$ cat config.mk
export PLATFORM = asap7
export DESIGN_NAME = sme_job_driver
export DESIGN_NICKNAME = d
export VERILOG_FILES = /design/src/rtl/sme_job_driver.sv
export SDC_FILE = /design/constraint.sdc
export NUM_CORES = 1
export LEC_CHECK = 0
export ABC_AREA = 1
export BUFFER_PORTS_ARGS = -buffer_cell BUFx4_ASAP7_75t_R
export CAP_MARGIN = 30
export CORE_MARGIN = 3
export CORE_UTILIZATION = 45
export CORNER = BC
export CTS_CLUSTER_DIAMETER = 30
export DETAILED_ROUTE_END_ITERATION = 12
export HOLD_SLACK_MARGIN = 2.0
export PLACE_DENSITY_LB_ADDON = 0.3
export SETUP_SLACK_MARGIN = 20.0
export SKIP_LAST_GASP = 1
export SYNTH_ARGS = -nofsm -noshare
export SYNTH_HDL_FRONTEND = slang
export SYNTH_SLANG_ARGS = --single-unit
$ cat constraint.sdc
# times in ps, capacitances in fF
create_clock -name clk -period 324 [get_ports clk]
set_input_delay 32.4 -clock clk [delete_from_list [all_inputs] [get_ports clk]]
set_output_delay 32.4 -clock clk [all_outputs]
set_load 2 [all_outputs]
$ cat src/rtl/sme_job_driver.sv
// Host-side job driver for the string-match engine: buffers one string/pattern job,
// streams it to the engine, and holds the engine's result for the host.
module sme_job_driver #(
    parameter int unsigned STR_MAX = 32,
    parameter int unsigned PAT_MAX = 8,
    parameter int unsigned TIMEOUT = 1023
) (
    input  logic       clk,
    input  logic       reset,
    input  logic       cfg_we,
    input  logic       cfg_sel,
    input  logic [4:0] cfg_addr,
    input  logic [7:0] cfg_data,
    input  logic [5:0] str_len,
    input  logic [3:0] pat_len,
    input  logic       send_string,
    input  logic       start,
    output logic       busy,
    output logic [7:0] chardata,
    output logic       isstring,
    output logic       ispattern,
    input  logic       sme_valid,
    input  logic       sme_match,
    input  logic [4:0] sme_match_index,
    output logic       res_valid,
    input  logic       res_ready,
    output logic       res_match,
    output logic [4:0] res_index,
    output logic       res_timeout,
    output logic       res_overrun,
    output logic       underrun
);
    localparam int unsigned SIW = $clog2(STR_MAX);
    localparam int unsigned PIW = $clog2(PAT_MAX);
    localparam int unsigned TW  = $clog2(TIMEOUT + 1);

    typedef enum logic [1:0] {IDLE, SEND_STR, SEND_PAT, WAIT} state_t;

    state_t         state, state_nx;
    logic [SIW-1:0] idx, idx_nx;
    logic [7:0]     str_mem [STR_MAX];
    logic [7:0]     pat_mem [PAT_MAX];
    logic [5:0]     job_str_len;
    logic [3:0]     job_pat_len;
    logic           job_send_str;
    logic           armed;
    logic [TW-1:0]  wait_cnt;
    logic [7:0]     chardata_q;
    logic           isstring_q, ispattern_q;
    logic           latch_job, arm_set, armed_clr, capture, timeout_hit, underrun_set, launch_c;

    // Job buffers: plain storage, intentionally not reset.
    always_ff @(posedge clk) begin
        if (cfg_we) begin
            if (cfg_sel) pat_mem[cfg_addr[PIW-1:0]] <= cfg_data;
            else         str_mem[cfg_addr[SIW-1:0]] <= cfg_data;
        end
    end

    always_ff @(posedge clk or posedge reset) begin
        if (reset) begin
            state <= IDLE;
            idx   <= '0;
        end else begin
            state <= state_nx;
            idx   <= idx_nx;
        end
    end

    always_comb begin
        state_nx     = state;
        idx_nx       = idx;
        latch_job    = 1'b0;
        arm_set      = 1'b0;
        armed_clr    = 1'b0;
        capture      = 1'b0;
        timeout_hit  = 1'b0;
        underrun_set = 1'b0;
        launch_c     = 1'b0;
        case (state)
            IDLE: begin
                if (start) begin
                    latch_job = 1'b1;
                    state_nx  = send_string ? SEND_STR : SEND_PAT;
                    idx_nx    = '0;
                end
            end
            SEND_STR: begin
                if (6'(idx) == job_str_len - 6'd1) begin
                    state_nx = SEND_PAT;
                    idx_nx   = '0;
                end else begin
                    idx_nx = idx + SIW'(1);
                end
            end
            SEND_PAT: begin
                if (6'(idx) == 6'(job_pat_len) - 6'd1) begin
                    state_nx = WAIT;
                    idx_nx   = '0;
                end else begin
                    idx_nx = idx + SIW'(1);
                end
            end
            WAIT: begin
                if (sme_valid) begin
                    capture   = 1'b1;
                    armed_clr = 1'b1;
                    if (armed) begin
                        // First character of the armed job goes out in this very cycle.
                        launch_c = 1'b1;
                        if (job_send_str) begin
                            state_nx = (job_str_len == 6'd1) ? SEND_PAT : SEND_STR;
                            idx_nx   = (job_str_len == 6'd1) ? SIW'(0) : SIW'(1);
                        end else begin
                            state_nx = (job_pat_len == 4'd1) ? WAIT : SEND_PAT;
                            idx_nx   = (job_pat_len == 4'd1) ? SIW'(0) : SIW'(1);
                        end
                    end else begin
                        underrun_set = 1'b1;
                        state_nx     = IDLE;
                        idx_nx       = '0;
                    end
                end else if (wait_cnt == TW'(TIMEOUT - 1)) begin
                    timeout_hit = 1'b1;
                    armed_clr   = 1'b1;
                    state_nx    = IDLE;
                    idx_nx      = '0;
                end else if (start && !armed) begin
                    latch_job = 1'b1;
                    arm_set   = 1'b1;
                end
            end
            default: begin
                state_nx = IDLE;
                idx_nx   = '0;
            end
        endcase
    end

    // Job context, wait counter, and the registered character stream.
    always_ff @(posedge clk or posedge reset) begin
        if (reset) begin
            job_str_len  <= '0;
            job_pat_len  <= '0;
            job_send_str <= 1'b0;
            armed        <= 1'b0;
            wait_cnt     <= '0;
            chardata_q   <= '0;
            isstring_q   <= 1'b0;
            ispattern_q  <= 1'b0;
        end else begin
            if (latch_job) begin
                job_str_len  <= str_len;
                job_pat_len  <= pat_len;
                job_send_str <= send_string;
            end
            if (armed_clr)    armed <= 1'b0;
            else if (arm_set) armed <= 1'b1;
            wait_cnt    <= (state == WAIT && !capture) ? wait_cnt + TW'(1) : '0;
            isstring_q  <= (state_nx == SEND_STR);
            ispattern_q <= (state_nx == SEND_PAT);
            case (state_nx)
                SEND_STR: chardata_q <= str_mem[idx_nx];
                SEND_PAT: chardata_q <= pat_mem[idx_nx[PIW-1:0]];
                default:  chardata_q <= '0;
            endcase
        end
    end

    // Result register and sticky error flags.
    always_ff @(posedge clk or posedge reset) begin
        if (reset) begin
            res_valid   <= 1'b0;
            res_match   <= 1'b0;
            res_index   <= '0;
            res_timeout <= 1'b0;
            res_overrun <= 1'b0;
            underrun    <= 1'b0;
        end else begin
            if (capture) begin
                res_valid   <= 1'b1;
                res_match   <= sme_match;
                res_index   <= sme_match_index;
                res_timeout <= 1'b0;
            end else if (timeout_hit) begin
                res_valid   <= 1'b1;
                res_match   <= 1'b0;
                res_index   <= '0;
                res_timeout <= 1'b1;
            end else if (res_valid && res_ready) begin
                res_valid <= 1'b0;
            end
            if ((capture || timeout_hit) && res_valid && !res_ready) res_overrun <= 1'b1;
            if (underrun_set) underrun <= 1'b1;
        end
    end

    assign busy      = (state != IDLE);
    assign chardata  = launch_c ? (job_send_str ? str_mem[0] : pat_mem[0]) : chardata_q;
    assign isstring  = launch_c ? job_send_str  : isstring_q;
    assign ispattern = launch_c ? !job_send_str : ispattern_q;

endmodule

Word level (Yosys, flattened, before mapping)
Memories as Yosys holds them, arrays and structs flattened. Cells that the tools add are included. Widths: inputs -> output; s select.

Muxes and demuxes: 63. Equal/unequal tests: 10. Reductions and logical operators: 15. Add/subtract/negate cells: 4.

Operators with widths (count): $mux 5 (8); $mux 1 (39); $pmux 5 s4 (1); $mux 2 (9); $mux 8 (2); $pmux 8 s2 (1); $eq 5x6->1 (2); $add 10x1->10 const B (1); $eq 10x10->1 const B (1); $mux 10 (1); $pmux 2 s4 (1); $eq 2x2->1 const B (3); $eq 6x1->1 const B (1); $reduce_bool 2->1 (3); $sub 6x1->6 const B (1); $add 5x1->5 const B (1); $logic_and 1x1->1 (5); $sub 4x1->5 const B (1); $eq 2x1->1 const B (2); $eq 4x1->1 const B (1); $logic_not 1->1 (4); $reduce_bool 3->1 (1); $logic_not 2->1 (1); $pmux 1 s2 (1); $logic_or 1x1->1 (1).

Memories: 2. Input bits: 37. Bits in writable memories: 320. Word-level logic and storage cells: 110. Output and inout bits: 21. Register bits: 49.

Memory list: str_mem (words 32, bits a word 8, rd ports 2, clocked after memory_dff 0, wr ports 1, RTL line 41) `logic [7:0] str_mem [STR_MAX];`; pat_mem (words 8, bits a word 8, rd ports 2, clocked after memory_dff 0, wr ports 1, RTL line 42) `logic [7:0] pat_mem [PAT_MAX];`.

Logic depth before layout (Yosys ltp)
Gate-level depths: netlist (run 1).

Depth in word-level cells: 8. Gate-level depth with buffers: 20. Depth with buffers taken out: 17.

Worst setup path before layout (run 1)
OpenSTA, ideal clock, no wires.

Kind: register to register. Start: reg job_pat_len[1]. End: reg chardata_q[1]. Clock period less this slack: 329.2 ps. Arrival time: 314.1 ps. Cell stages (with the launch flop): 17. Path buffers: 2. Library setup time: 15.1 ps. Data required time: 308.9 ps. Path slack: -5.2 ps. Cells stage by stage: DFFASRHQNx1 NAND2x2 NOR2x1 XOR2x1 XOR2x2 INVx2 OAI21x1 AOI21x1 NOR2x2 BUFx4f BUFx3 NOR2x1 OAI21x1 OAI21x1 OAI21x1 NOR2x1 OAI21x1.

Word-level cells in the longest chain between the ends: 8. Elaborated cells on any way between the ends: 20. Classes of those cells: add/sub (1); eq/ne (4); mux (13); memory (2).

RTL lines: start, declared (RTL line 44) `logic [3:0] job_pat_len;`; start signal, assigned (RTL line 154) `job_pat_len <= pat_len;`; branches (longest 7 deep; another with $mem_v2 32x8); $pmux 8 s2 (*) (RTL line 162) `case (state_nx)`; end signal, assigned (RTL line 163) `SEND_STR: chardata_q <= str_mem[idx_nx];`; end signal, assigned (RTL line 164) `SEND_PAT: chardata_q <= pat_mem[idx_nx[PIW-1:0]];`; end, declared (RTL line 48) `logic [7:0] chardata_q;`.

Mark *: on every way between the ends. A chain may end at the register's enable or synchronous reset.

Final worst setup path (run 1)
Start: reg job_str_len[0]. End: reg chardata_q[7].

Word-level cells in the longest chain between the ends: 8. Elaborated cells on any way between the ends: 20. Classes of those cells: add/sub (1); eq/ne (4); mux (13); memory (2).

RTL lines: start, declared (RTL line 43) `logic [5:0] job_str_len;`; start signal, assigned (RTL line 153) `job_str_len <= str_len;`; branches (longest 7 deep; another with $mem_v2 32x8); $pmux 8 s2 (*) (RTL line 162).

Marks and branches as above.

==> metrics.txt, run 1 <==
run status finished with violations; failing checks setup timing; FF+latch count, synth 369; Detail Route Antenna Nets 0; clk slew on worst S/H paths 19 ps; Initial Util 0.455; Vias 19317; R2R Setup Slk -13 ps; commonest non-fill, non-tap cells in the layout NOR2x1, AO21x1, DFFHQNx1; dpl hpwl 4550 um; cts bufs inserted 21; Critical Path End chardata_q[7]; Seq/Total Area, Yosys 0.404; final number of setup-violating endpoints 8; final period utilization 1.04; largest net degree at the start of global routing 50; Most used DFF post-synth DFFHQNx1; H-tree depth 1; Diodes inserted 0; crit path capture type register; DRC 0; final hold vios 0; Avg WL per Cell 2.50 um; RD Place Congestion 0.593; clock power share 0.325; M4 WL 623 um; gr ovfl total 0; Die Wd 30.8 um; CTS tree done; Clk Latency, worst-skew pair 78 ps; clk buf depth 3; Setup CP Type register to register; Synth Instances 2222; worst slack at placement -3.00 ps; CP startpoint kind register; vias in the first global route 17125; Power Internal 3.15 mW; row count 91; total track usage 0.0793; core area 609 um^2; P_sw 1.14 mW; Initial DRC Count 385; commonest non-fill, non-tap cell in the layout NOR2x1; DRT Wirelength 6480 um; ys async rst share 0.133; switch share 0.265; Rel. slew slack 0.573; root buffer cell BUFx8; worst r2r src job_str_len[0]; WL M2 2540 um; Comb pwr share 0.166; Pleak 199 nW; PortBufs 57; final worst path period need 337 ps; placed cells 2466; drt first pass iters 4; count of cell types in the netlist 34; layout cell share with drive strength beyond 1 0.190; skew final 13.0 ps; DIE HEIGHT 30.8 um; hold slack 6.43 ps; worst setup margin -12.7 ps; Syn. warnings 1; DR vias/cell 7.46; pwr/cell area 14000 nW/um^2; Flop pwr share 0.509; worst path required time 382 ps; max-cap viol count 0; reg-to-reg endpoint chardata_q[7]; clock sink count 369; M3 WL post-DR 3190 um; CP max FO 36; post-synthesis cell area 277 um^2; max-slew violations 0; fmax 2970 MHz; syn_area_per_cell 0.125 um^2; first-pass GRT wire length 9720 um; maximum vdd drop 4.80 mV; Worst Hold Class input port to register; Layout Area Growth over Synthesis 10.8%; Worst Setup SP job_str_len[0]; Die Area 949 um^2; length in cells of the worst reg-to-reg path 14; Layout fillers 3022; Tightest Pin Transition 137 ps; Setup TNS -85.5 ps; # IOs 58; nets@finish 2428; critical path arrival 394 ps; RSZ-0062 raised after global routing yes; final std cells w/o fill 2588
[critical path, cell delays in order (launching register included)]
cell and delay, ps:
DFFASRHQNx1 56, NAND2x2 20, XOR2x2 28, XOR2x2 25, INVx1 7, NOR2x1 11
AOI21x1 13, OAI21x1 17, NAND2x2 15, BUFx3 17, BUFx6f 15, AO21x1 30
AOI21x1 15, OAI21x1 14, OAI21x1 9
[how the worst min path moves through the flow]
stage,depth (start not counted),startpoint,slack [ps],endpoint
after floorplan,1,cfg_data[7],36,pat_mem[0][7]
after global placement,2,str_mem[14][0],44,str_mem[14][0]
after detailed placement,2,str_mem[14][6],44,str_mem[14][6]
after CTS,3,cfg_data[6],2,pat_mem[1][6]
after global routing,5,res_ready,5,res_valid
final,3,cfg_data[7],6,pat_mem[3][7]
[state kept, by name (all words and copies together), names as in the netlist, 2 cells and up]
name	count
pat_mem	64
state	2
chardata_q	8
job_pat_len	4
wait_cnt	10
job_str_len	6
str_mem	256
res_index	5
idx	5
[final cells by class]
cell class	instances	area, um^2	share of cell area
tie	49	2.14	0.00698
clock buffer	32	8.44	0.0275
tap	182	5.31	0.0173
sequential	369	112	0.364
timing repair buffer	252	25.4	0.0829
multi-input combinational	1445	142	0.461
clock inverter	6	0.904	0.00294
inverter	253	11.2	0.0366
[cells in the mapped netlist, types with 33 or more instances]
master,n,area share
NOR2x1,369,0.12
DFFHQNx1,320,0.34
AOI211x1,33,0.021
OA21x2,123,0.045
NAND2x1,223,0.070
INVx1,247,0.039
AND3x1,40,0.013
OAI21x1,151,0.064
BUFx2,123,0.032
AOI21x1,91,0.038
AO21x1,343,0.11
DFFASRHQNx1,49,0.067
[cell families after synthesis]
group,synth area share
simple gates,0.218
other cells,0.000158
flops,0.404
xor+xnor,0.00879
buf+inv,0.0850
compound gates,0.284
[through the flow]
step	util	power (mW)	instance area, um^2
global placement	0.477	2.92	290
finish	0.504	4.29	307
floorplan	-	2.83	279
CTS	0.502	4.30	306
detailed placement	0.477	2.93	290
global route	0.504	4.38	307
[layer usage]
metal / vias up / global-route usage / share of wire
M6: 0 / 0 / 0
M1: 7442 / - / -
M5: 0 / 0.0110 / 0.020
M3: 1030 / 0.165 / 0.49
M7: - / 0 / 0
M2: 10765 / 0.192 / 0.39
M4: 80 / 0.0141 / 0.096
[power by group through the flow]
stage | combinational [mW] | clock, mW | sequential (mW)
2_1_floorplan | 0.605 | 0 | 2.22
3_3_place_gp | 0.686 | 0 | 2.24
3_5_place_dp | 0.691 | 0 | 2.24
4_1_cts | 0.711 | 1.40 | 2.19
5_1_grt | 0.744 | 1.45 | 2.19
6_report | 0.711 | 1.40 | 2.18
[what timing repair did]
item,4_1_cts,5_1_grt
hold buffers,71,0
endpoints found under the hold margin,166,0
cloned,1,3
gates resized for setup,8,12
pin swaps,9,11
setup buffers,4,5
setup endpoints to repair,8,12
Power figures use the tool's default switching activity.
==> run 2, diff against run 1 <==
Settings changed: ABC_AREA 1 to unset.
==> metrics.txt, run 2 <==
PortBufs 57 (unchanged); Die Area 898 um^2 (-5.4%); Initial DRC Count 371 (-3.6%); R2R Setup Slk -47 ps (-34 ps); commonest non-fill, non-tap cells in the layout AO21x1, DFFHQNx1, NOR2x1; DRT Wirelength 5990 um (-7.5%); Yosys top cell by area DFFHQNx1; count of cell types in the netlist 42 (+24%); first-pass GRT wire length 8890 um (-8.5%); layout cell share with drive strength beyond 1 0.336 (+0.146); Diodes inserted 0 (unchanged); Most used DFF post-synth DFFHQNx1; max-cap viol count 0 (unchanged); fmax 2690 MHz (-9.3%); Worst Hold End str_mem[21][3]; final hold vios 0 (unchanged); skew final 8.47 ps (-4.51 ps); pwr/cell area 29300 nW/um^2 (+110%); CP max FO 6 (-83%); Worst Hold Class input port to register; Vias 18241 (-5.6%); hold path depth 2 (-1); clk slew on worst S/H paths 14 ps (-5 ps); Syn. warnings 1 (unchanged); Synth top cells by count AO21x1, DFFHQNx1, NOR2x1; Layout Area Growth over Synthesis 12.0%; Rel. slew slack 0.574 (+0.000849); cts bufs inserted 21 (unchanged); largest net degree at the start of global routing 41 (-18%); H-tree depth 1 (unchanged); worst setup margin -47.1 ps (-34.4 ps); worst path required time 380 ps (-2 ps); Largest register FFs 256 (unchanged); DRC 0 (unchanged); final worst path period need 371 ps (+34.4 ps); reg-to-reg endpoint chardata_q[0]; PnR Total Power 8.47 mW (+97%); row count 87 (-4.4%); Clk Latency, worst-skew pair 73 ps (-5 ps); ys async rst share 0.133 (unchanged); length in cells of the worst reg-to-reg path 14 (unchanged); FF+latch count, synth 369 (unchanged); DIE HEIGHT 30.0 um (-2.7%); Setup TNS -350 ps (-264 ps); top-count cell post-synth AO21x1; syn_area_per_cell 0.130 um^2 (+4.1%); DR vias/cell 7.74 (+3.7%); DP Area 271 um^2 (-6.6%); CTS tree done; core area 562 um^2 (-7.7%); nets@finish 2204 (-9.2%); # IOs 58 (unchanged); Seq/Total Area, Yosys 0.433 (+0.0288); clk buf depth 3 (unchanged); hold slack 1.62 ps (-4.82 ps); final number of setup-violating endpoints 8 (unchanged); Avg WL per Cell 2.54 um (+1.6%); HP Start cfg_data[3]; Tightest Pin Transition 136 ps (-0.272 ps); critical path arrival 427 ps (+33 ps); dpl hpwl 3940 um (-13%); run status finished with violations; root buffer cell BUFx8; gr ovfl total 0 (unchanged); commonest non-fill, non-tap cell in the layout AO21x1; clock sink count 369 (unchanged); Die Wd 30.0 um (-2.7%); CP startpoint kind register; final period utilization 1.15 (+0.106); Detail Route Antenna Nets 0 (unchanged); maximum vdd drop 9.99 mV (+110%); failing checks setup timing; worst r2r src job_str_len[2]; design area 290 um^2 (-5.7%); total track usage 0.0760 (-0.00326); vias in the first global route 16152 (-5.7%); Final Util 0.515 (+0.0112); Setup CP Type register to register; Layout fillers 2795 (-7.5%); max-slew violations 0 (unchanged); Synth Instances 1992 (-10%); Pleak 185 nW (-6.8%); crit path capture type register; post-synthesis cell area 259 um^2 (-6.6%); RSZ-0062 raised after global routing yes; RD Place Congestion 0.564 (-4.9%); Yosys top cell area share 0.361 (+0.0240); synth top area cells DFFHQNx1, AO21x1, NOR2x1; Initial Util 0.460 (+0.00533); drt first pass iters 4 (unchanged)
run 2: cell types whose count changed in the layout (fill, tap and decap cells not counted), moves of 19 or more:
cell,delta
AND2x2,+205
INVx1,-168
OAI21x1,-141
NOR2x1,-108
AOI21x1,-73
OA211x2,+64
NAND2x1,-63
OR3x1,+60
OA21x2,-29
BUFx3,+26
AOI211x1,-25
OA33x2,+19
run 2: critical path, cell delays in order (launching register included):
cell	delay, ps
DFFASRHQNx1	43
BUFx6f	17
AND4x1	29
AOI211x1	10
OR3x1	28
AO21x2	21
AO32x2	32
BUFx6f	22
BUFx12f	17
AND2x2	15
OR3x1	19
OA211x2	25
OA33x2	32
OA211x2	28
OAI22x1	10
run 2: final cells by class:
cell class,count,area (um^2),area share
Clock inverter,8,0.977,0.00337
Inverter,81,3.73,0.0129
Clock buffer,30,7.98,0.0275
Multi-Input combinational cell,1386,131,0.454
Timing Repair inverter,2,0.204,0.000705
Tie cell,49,2.14,0.00740
Timing Repair Buffer,257,26.1,0.0901
Tap cell,174,5.07,0.0175
Sequential cell,369,112,0.386
run 2: cells by family after synthesis:
kind of cell / Yosys count / share of synthesized area
compound gates: 579 / 0.227
xor+xnor: 12 / 0.00756
buf+inv: 236 / 0.0603
flops: 369 / 0.433
other cells: 1 / 0.000169
simple gates: 795 / 0.273
run 2: how the worst max path moves through the flow:
stage                         end  slack (ps)      startpoint
floorplan           chardata_q[6]         -21  job_str_len[2]
CTS                 chardata_q[4]         -40  job_str_len[2]
finish              chardata_q[0]         -47  job_str_len[2]
global route        chardata_q[6]         -56          idx[2]
detailed placement  chardata_q[7]         -42  job_str_len[1]
global placement    chardata_q[7]         -40  job_str_len[1]
run 2: layer usage:
metal,wire length (um),track usage
M7,0,0
M5,120,0.0112
M2,2380,0.185
M6,0,0
M3,2900,0.155
M4,588,0.0149
run 2: where the power goes:
| group | internal [mW] | switching (mW) | leakage (nW) |
|---|---|---|---|
| clock network | 0.707 | 0.639 | 8.49 |
| logic | 2.48 | 2.05 | 126 |
| registers | 2.29 | 0.300 | 50.6 |
run 2: stage by stage:
stage / cells / worst slack, ps
after floorplan: 2040 / -20.9
after global placement: 2231 / -39.5
after detailed placement: 2231 / -41.7
after CTS: 2341 / -39.5
after global routing: 2356 / -56.0
final: 2356 / -47.1
run 2: timing repair:
item | 4_1_cts | 5_1_grt
hold buffers | 55 | 2
setup endpoints to repair | 16 | 16
hold endpoints to repair | 41 | 2
pin swaps | 8 | 12
gates cloned | 6 | 6
setup buffers | 11 | 7
gates resized for setup | 31 | 18
==> run 3, diff against run 2 <==
Settings changed: ABC_AREA set to 1, CELL_PAD_IN_SITES_DETAIL_PLACEMENT set to 1, CELL_PAD_IN_SITES_GLOBAL_PLACEMENT set to 1, GPL_TIMING_DRIVEN set to 0.
==> metrics.txt, run 3 (synthesized netlist as in run 1, its figures left out) <==
Rel. slew slack 0.642 (+0.0683); Setup TNS -120 ps (+230 ps); maximum vdd drop 5.23 mV (-48%); clk slew on worst S/H paths 15 ps (about the same); final worst path period need 341 ps (-29.8 ps); clock sink count 369 (unchanged); pwr/cell area 13800 nW/um^2 (-53%); Final Util 0.514 (-0.00145); Die Wd 30.8 um (+2.8%); final hold vios 0 (unchanged); Largest register FFs 256 (unchanged); worst path cell trace INVx2 -> XOR2x2 -> XOR2x2 -> INVx2 -> NOR2x1 -> AOI21x1 -> OAI21x1 -> NAND2x2 -> BUFx6f -> BUFx12f -> AOI211x1 -> AOI211x1 -> NOR2x1 -> NOR2x1 -> OAI21x1; PnR Total Power 4.30 mW (-49%); commonest non-fill, non-tap cells in the layout NOR2x1, AO21x1, DFFHQNx1; run status finished with violations; RSZ-0062 raised after global routing yes; placed cells 2506 (+12%); final std cells w/o fill 2658 (+13%); Diodes inserted 0 (unchanged); gr ovfl total 0 (unchanged); design area 313 um^2 (+8.1%); Detail Route Antenna Nets 0 (unchanged); CTS tree done; worst slack at placement -60.5 ps (-18.8 ps); Clk Latency, worst-skew pair 73 ps (about the same); dpl hpwl 5540 um (+41%); max-cap viol count 0 (unchanged); crit-path max cell delay 57 ps (+14 ps); Layout Area Growth over Synthesis 13.0%; fmax 2930 MHz (+8.7%); M3 WL post-DR 3830 um (+32%); commonest non-fill, non-tap cell in the layout NOR2x1; worst path required time 381 ps (about the same); skew final 7.35 ps (-1.12 ps); max-slew violations 0 (unchanged); cell repeated most along the worst path NOR2x1; # IOs 58 (unchanged); Die Area 949 um^2 (+5.7%); layout cell share with drive strength beyond 1 0.218 (-0.118); Setup CP Type register to register; final number of setup-violating endpoints 8 (unchanged); H-tree depth 1 (unchanged); Vias 20265 (+11%); M4 WL 691 um (+18%); cts bufs inserted 21 (unchanged); nets@finish 2499 (+13%); Initial DRC Count 361 (-2.7%); total track usage 0.0932 (+0.0172); core area 609 um^2 (+8.4%); DIE HEIGHT 30.8 um (+2.8%); CP max-delay cell DFFASRHQNx1; vias in the first global route 18849 (+17%); failing checks setup timing; RD Place Congestion 0.601 (+6.6%); Avg WL per Cell 2.89 um (+13%); DRT Wirelength 7670 um (+28%); crit path capture type register; Pleak 203 nW (+9.5%); DRC 0 (unchanged); clk buf depth 3 (unchanged); CP startpoint kind register; Initial Util 0.455 (-0.00533); CP max FO 8 (+2); worst setup margin -17.3 ps (+29.8 ps); largest net degree at the start of global routing 25 (-39%); critical path arrival 398 ps (-29 ps); Tightest Pin Transition 115 ps (-21.9 ps); row count 91 (+4.6%); first-pass GRT wire length 11200 um (+25%); Worst Hold Class input port to register; PortBufs 52 (-8.8%); root buffer cell BUFx8; DP Area 290 um^2 (+7.1%); drt first pass iters 4 (unchanged); final period utilization 1.05 (-0.0919); DR vias/cell 7.62 (-1.5%); hold slack 7.31 ps (+5.70 ps); WL M2 2970 um (+25%)
[run 3: cell types whose count changed in the layout (fill, tap and decap cells not counted), sizes merged, moves of 11 or more]
cell,previous run,this run
BUF,287,354
NOR2,261,371
AOI211,8,33
NAND2,161,227
OR4,13,2
OR3,60,0
INV,90,256
AOI21,18,91
NOR3,3,14
OA211,65,1
OAI21,10,151
OA21,94,123
AND2,224,15
OA33,19,0
[run 3: layer usage]
layer / up-vias / track usage / share of wire
M6: 0 / 0 / 0
M5: 0 / 0.0150 / 0.023
M7: - / 0 / 0
M1: 7580 / - / -
M3: 997 / 0.199 / 0.50
M2: 11573 / 0.217 / 0.39
M4: 115 / 0.0172 / 0.090
[run 3: critical path: cells and delay by family, from the launching register on]
| family | cells | cell delay, ps |
|---|---|---|
| buffers and inverters | 4 | 59 |
| flip-flops | 1 | 57 |
| XOR/XNOR | 2 | 53 |
| AO/OA/AOI/OAI | 5 | 83 |
| AND/OR/NAND/NOR | 4 | 60 |
[run 3: where the power goes]
part	switching [mW]	total, mW	internal [mW]
logic	0.356	0.729	0.372
registers	0.143	2.18	2.04
clock network	0.641	1.39	0.748
[run 3: repair_timing]
action	CTS	global route
hold endpoints to repair	69	0
gates resized for setup	100	15
setup buffers	25	4
hold buffers	82	0
endpoints found under the setup margin	19	14
pin swaps	42	22
cloned	2	2
[run 3: final timing paths]
check                                from             end  slack (ps)  cells past startpoint
setup / recovery           job_str_len[2]   chardata_q[0]         -17                     15
hold / removal                cfg_data[7]   pat_mem[1][7]           7                      4
setup reg to reg           job_str_len[2]   chardata_q[0]         -17                     15
hold reg to reg            str_mem[18][0]  str_mem[18][0]          45                      2
max in group asynchronous           reset   chardata_q[5]         237                      5
min in group asynchronous           reset     wait_cnt[7]          14                      4
[run 3: final cells by class]
| cell class | instances | area [um^2] |
|---|---|---|
| plain buffers | 154 | 15.5 |
| clock buffers | 32 | 8.47 |
| clock inverters | 5 | 0.714 |
| fillers | 4128 | 296 |
| inverters | 253 | 11.6 |
| multi-input cells | 1446 | 142 |
| flip-flops and latches | 369 | 112 |
| well taps | 182 | 5.31 |
| tie cells | 49 | 2.14 |
| repair buffers | 168 | 14.9 |
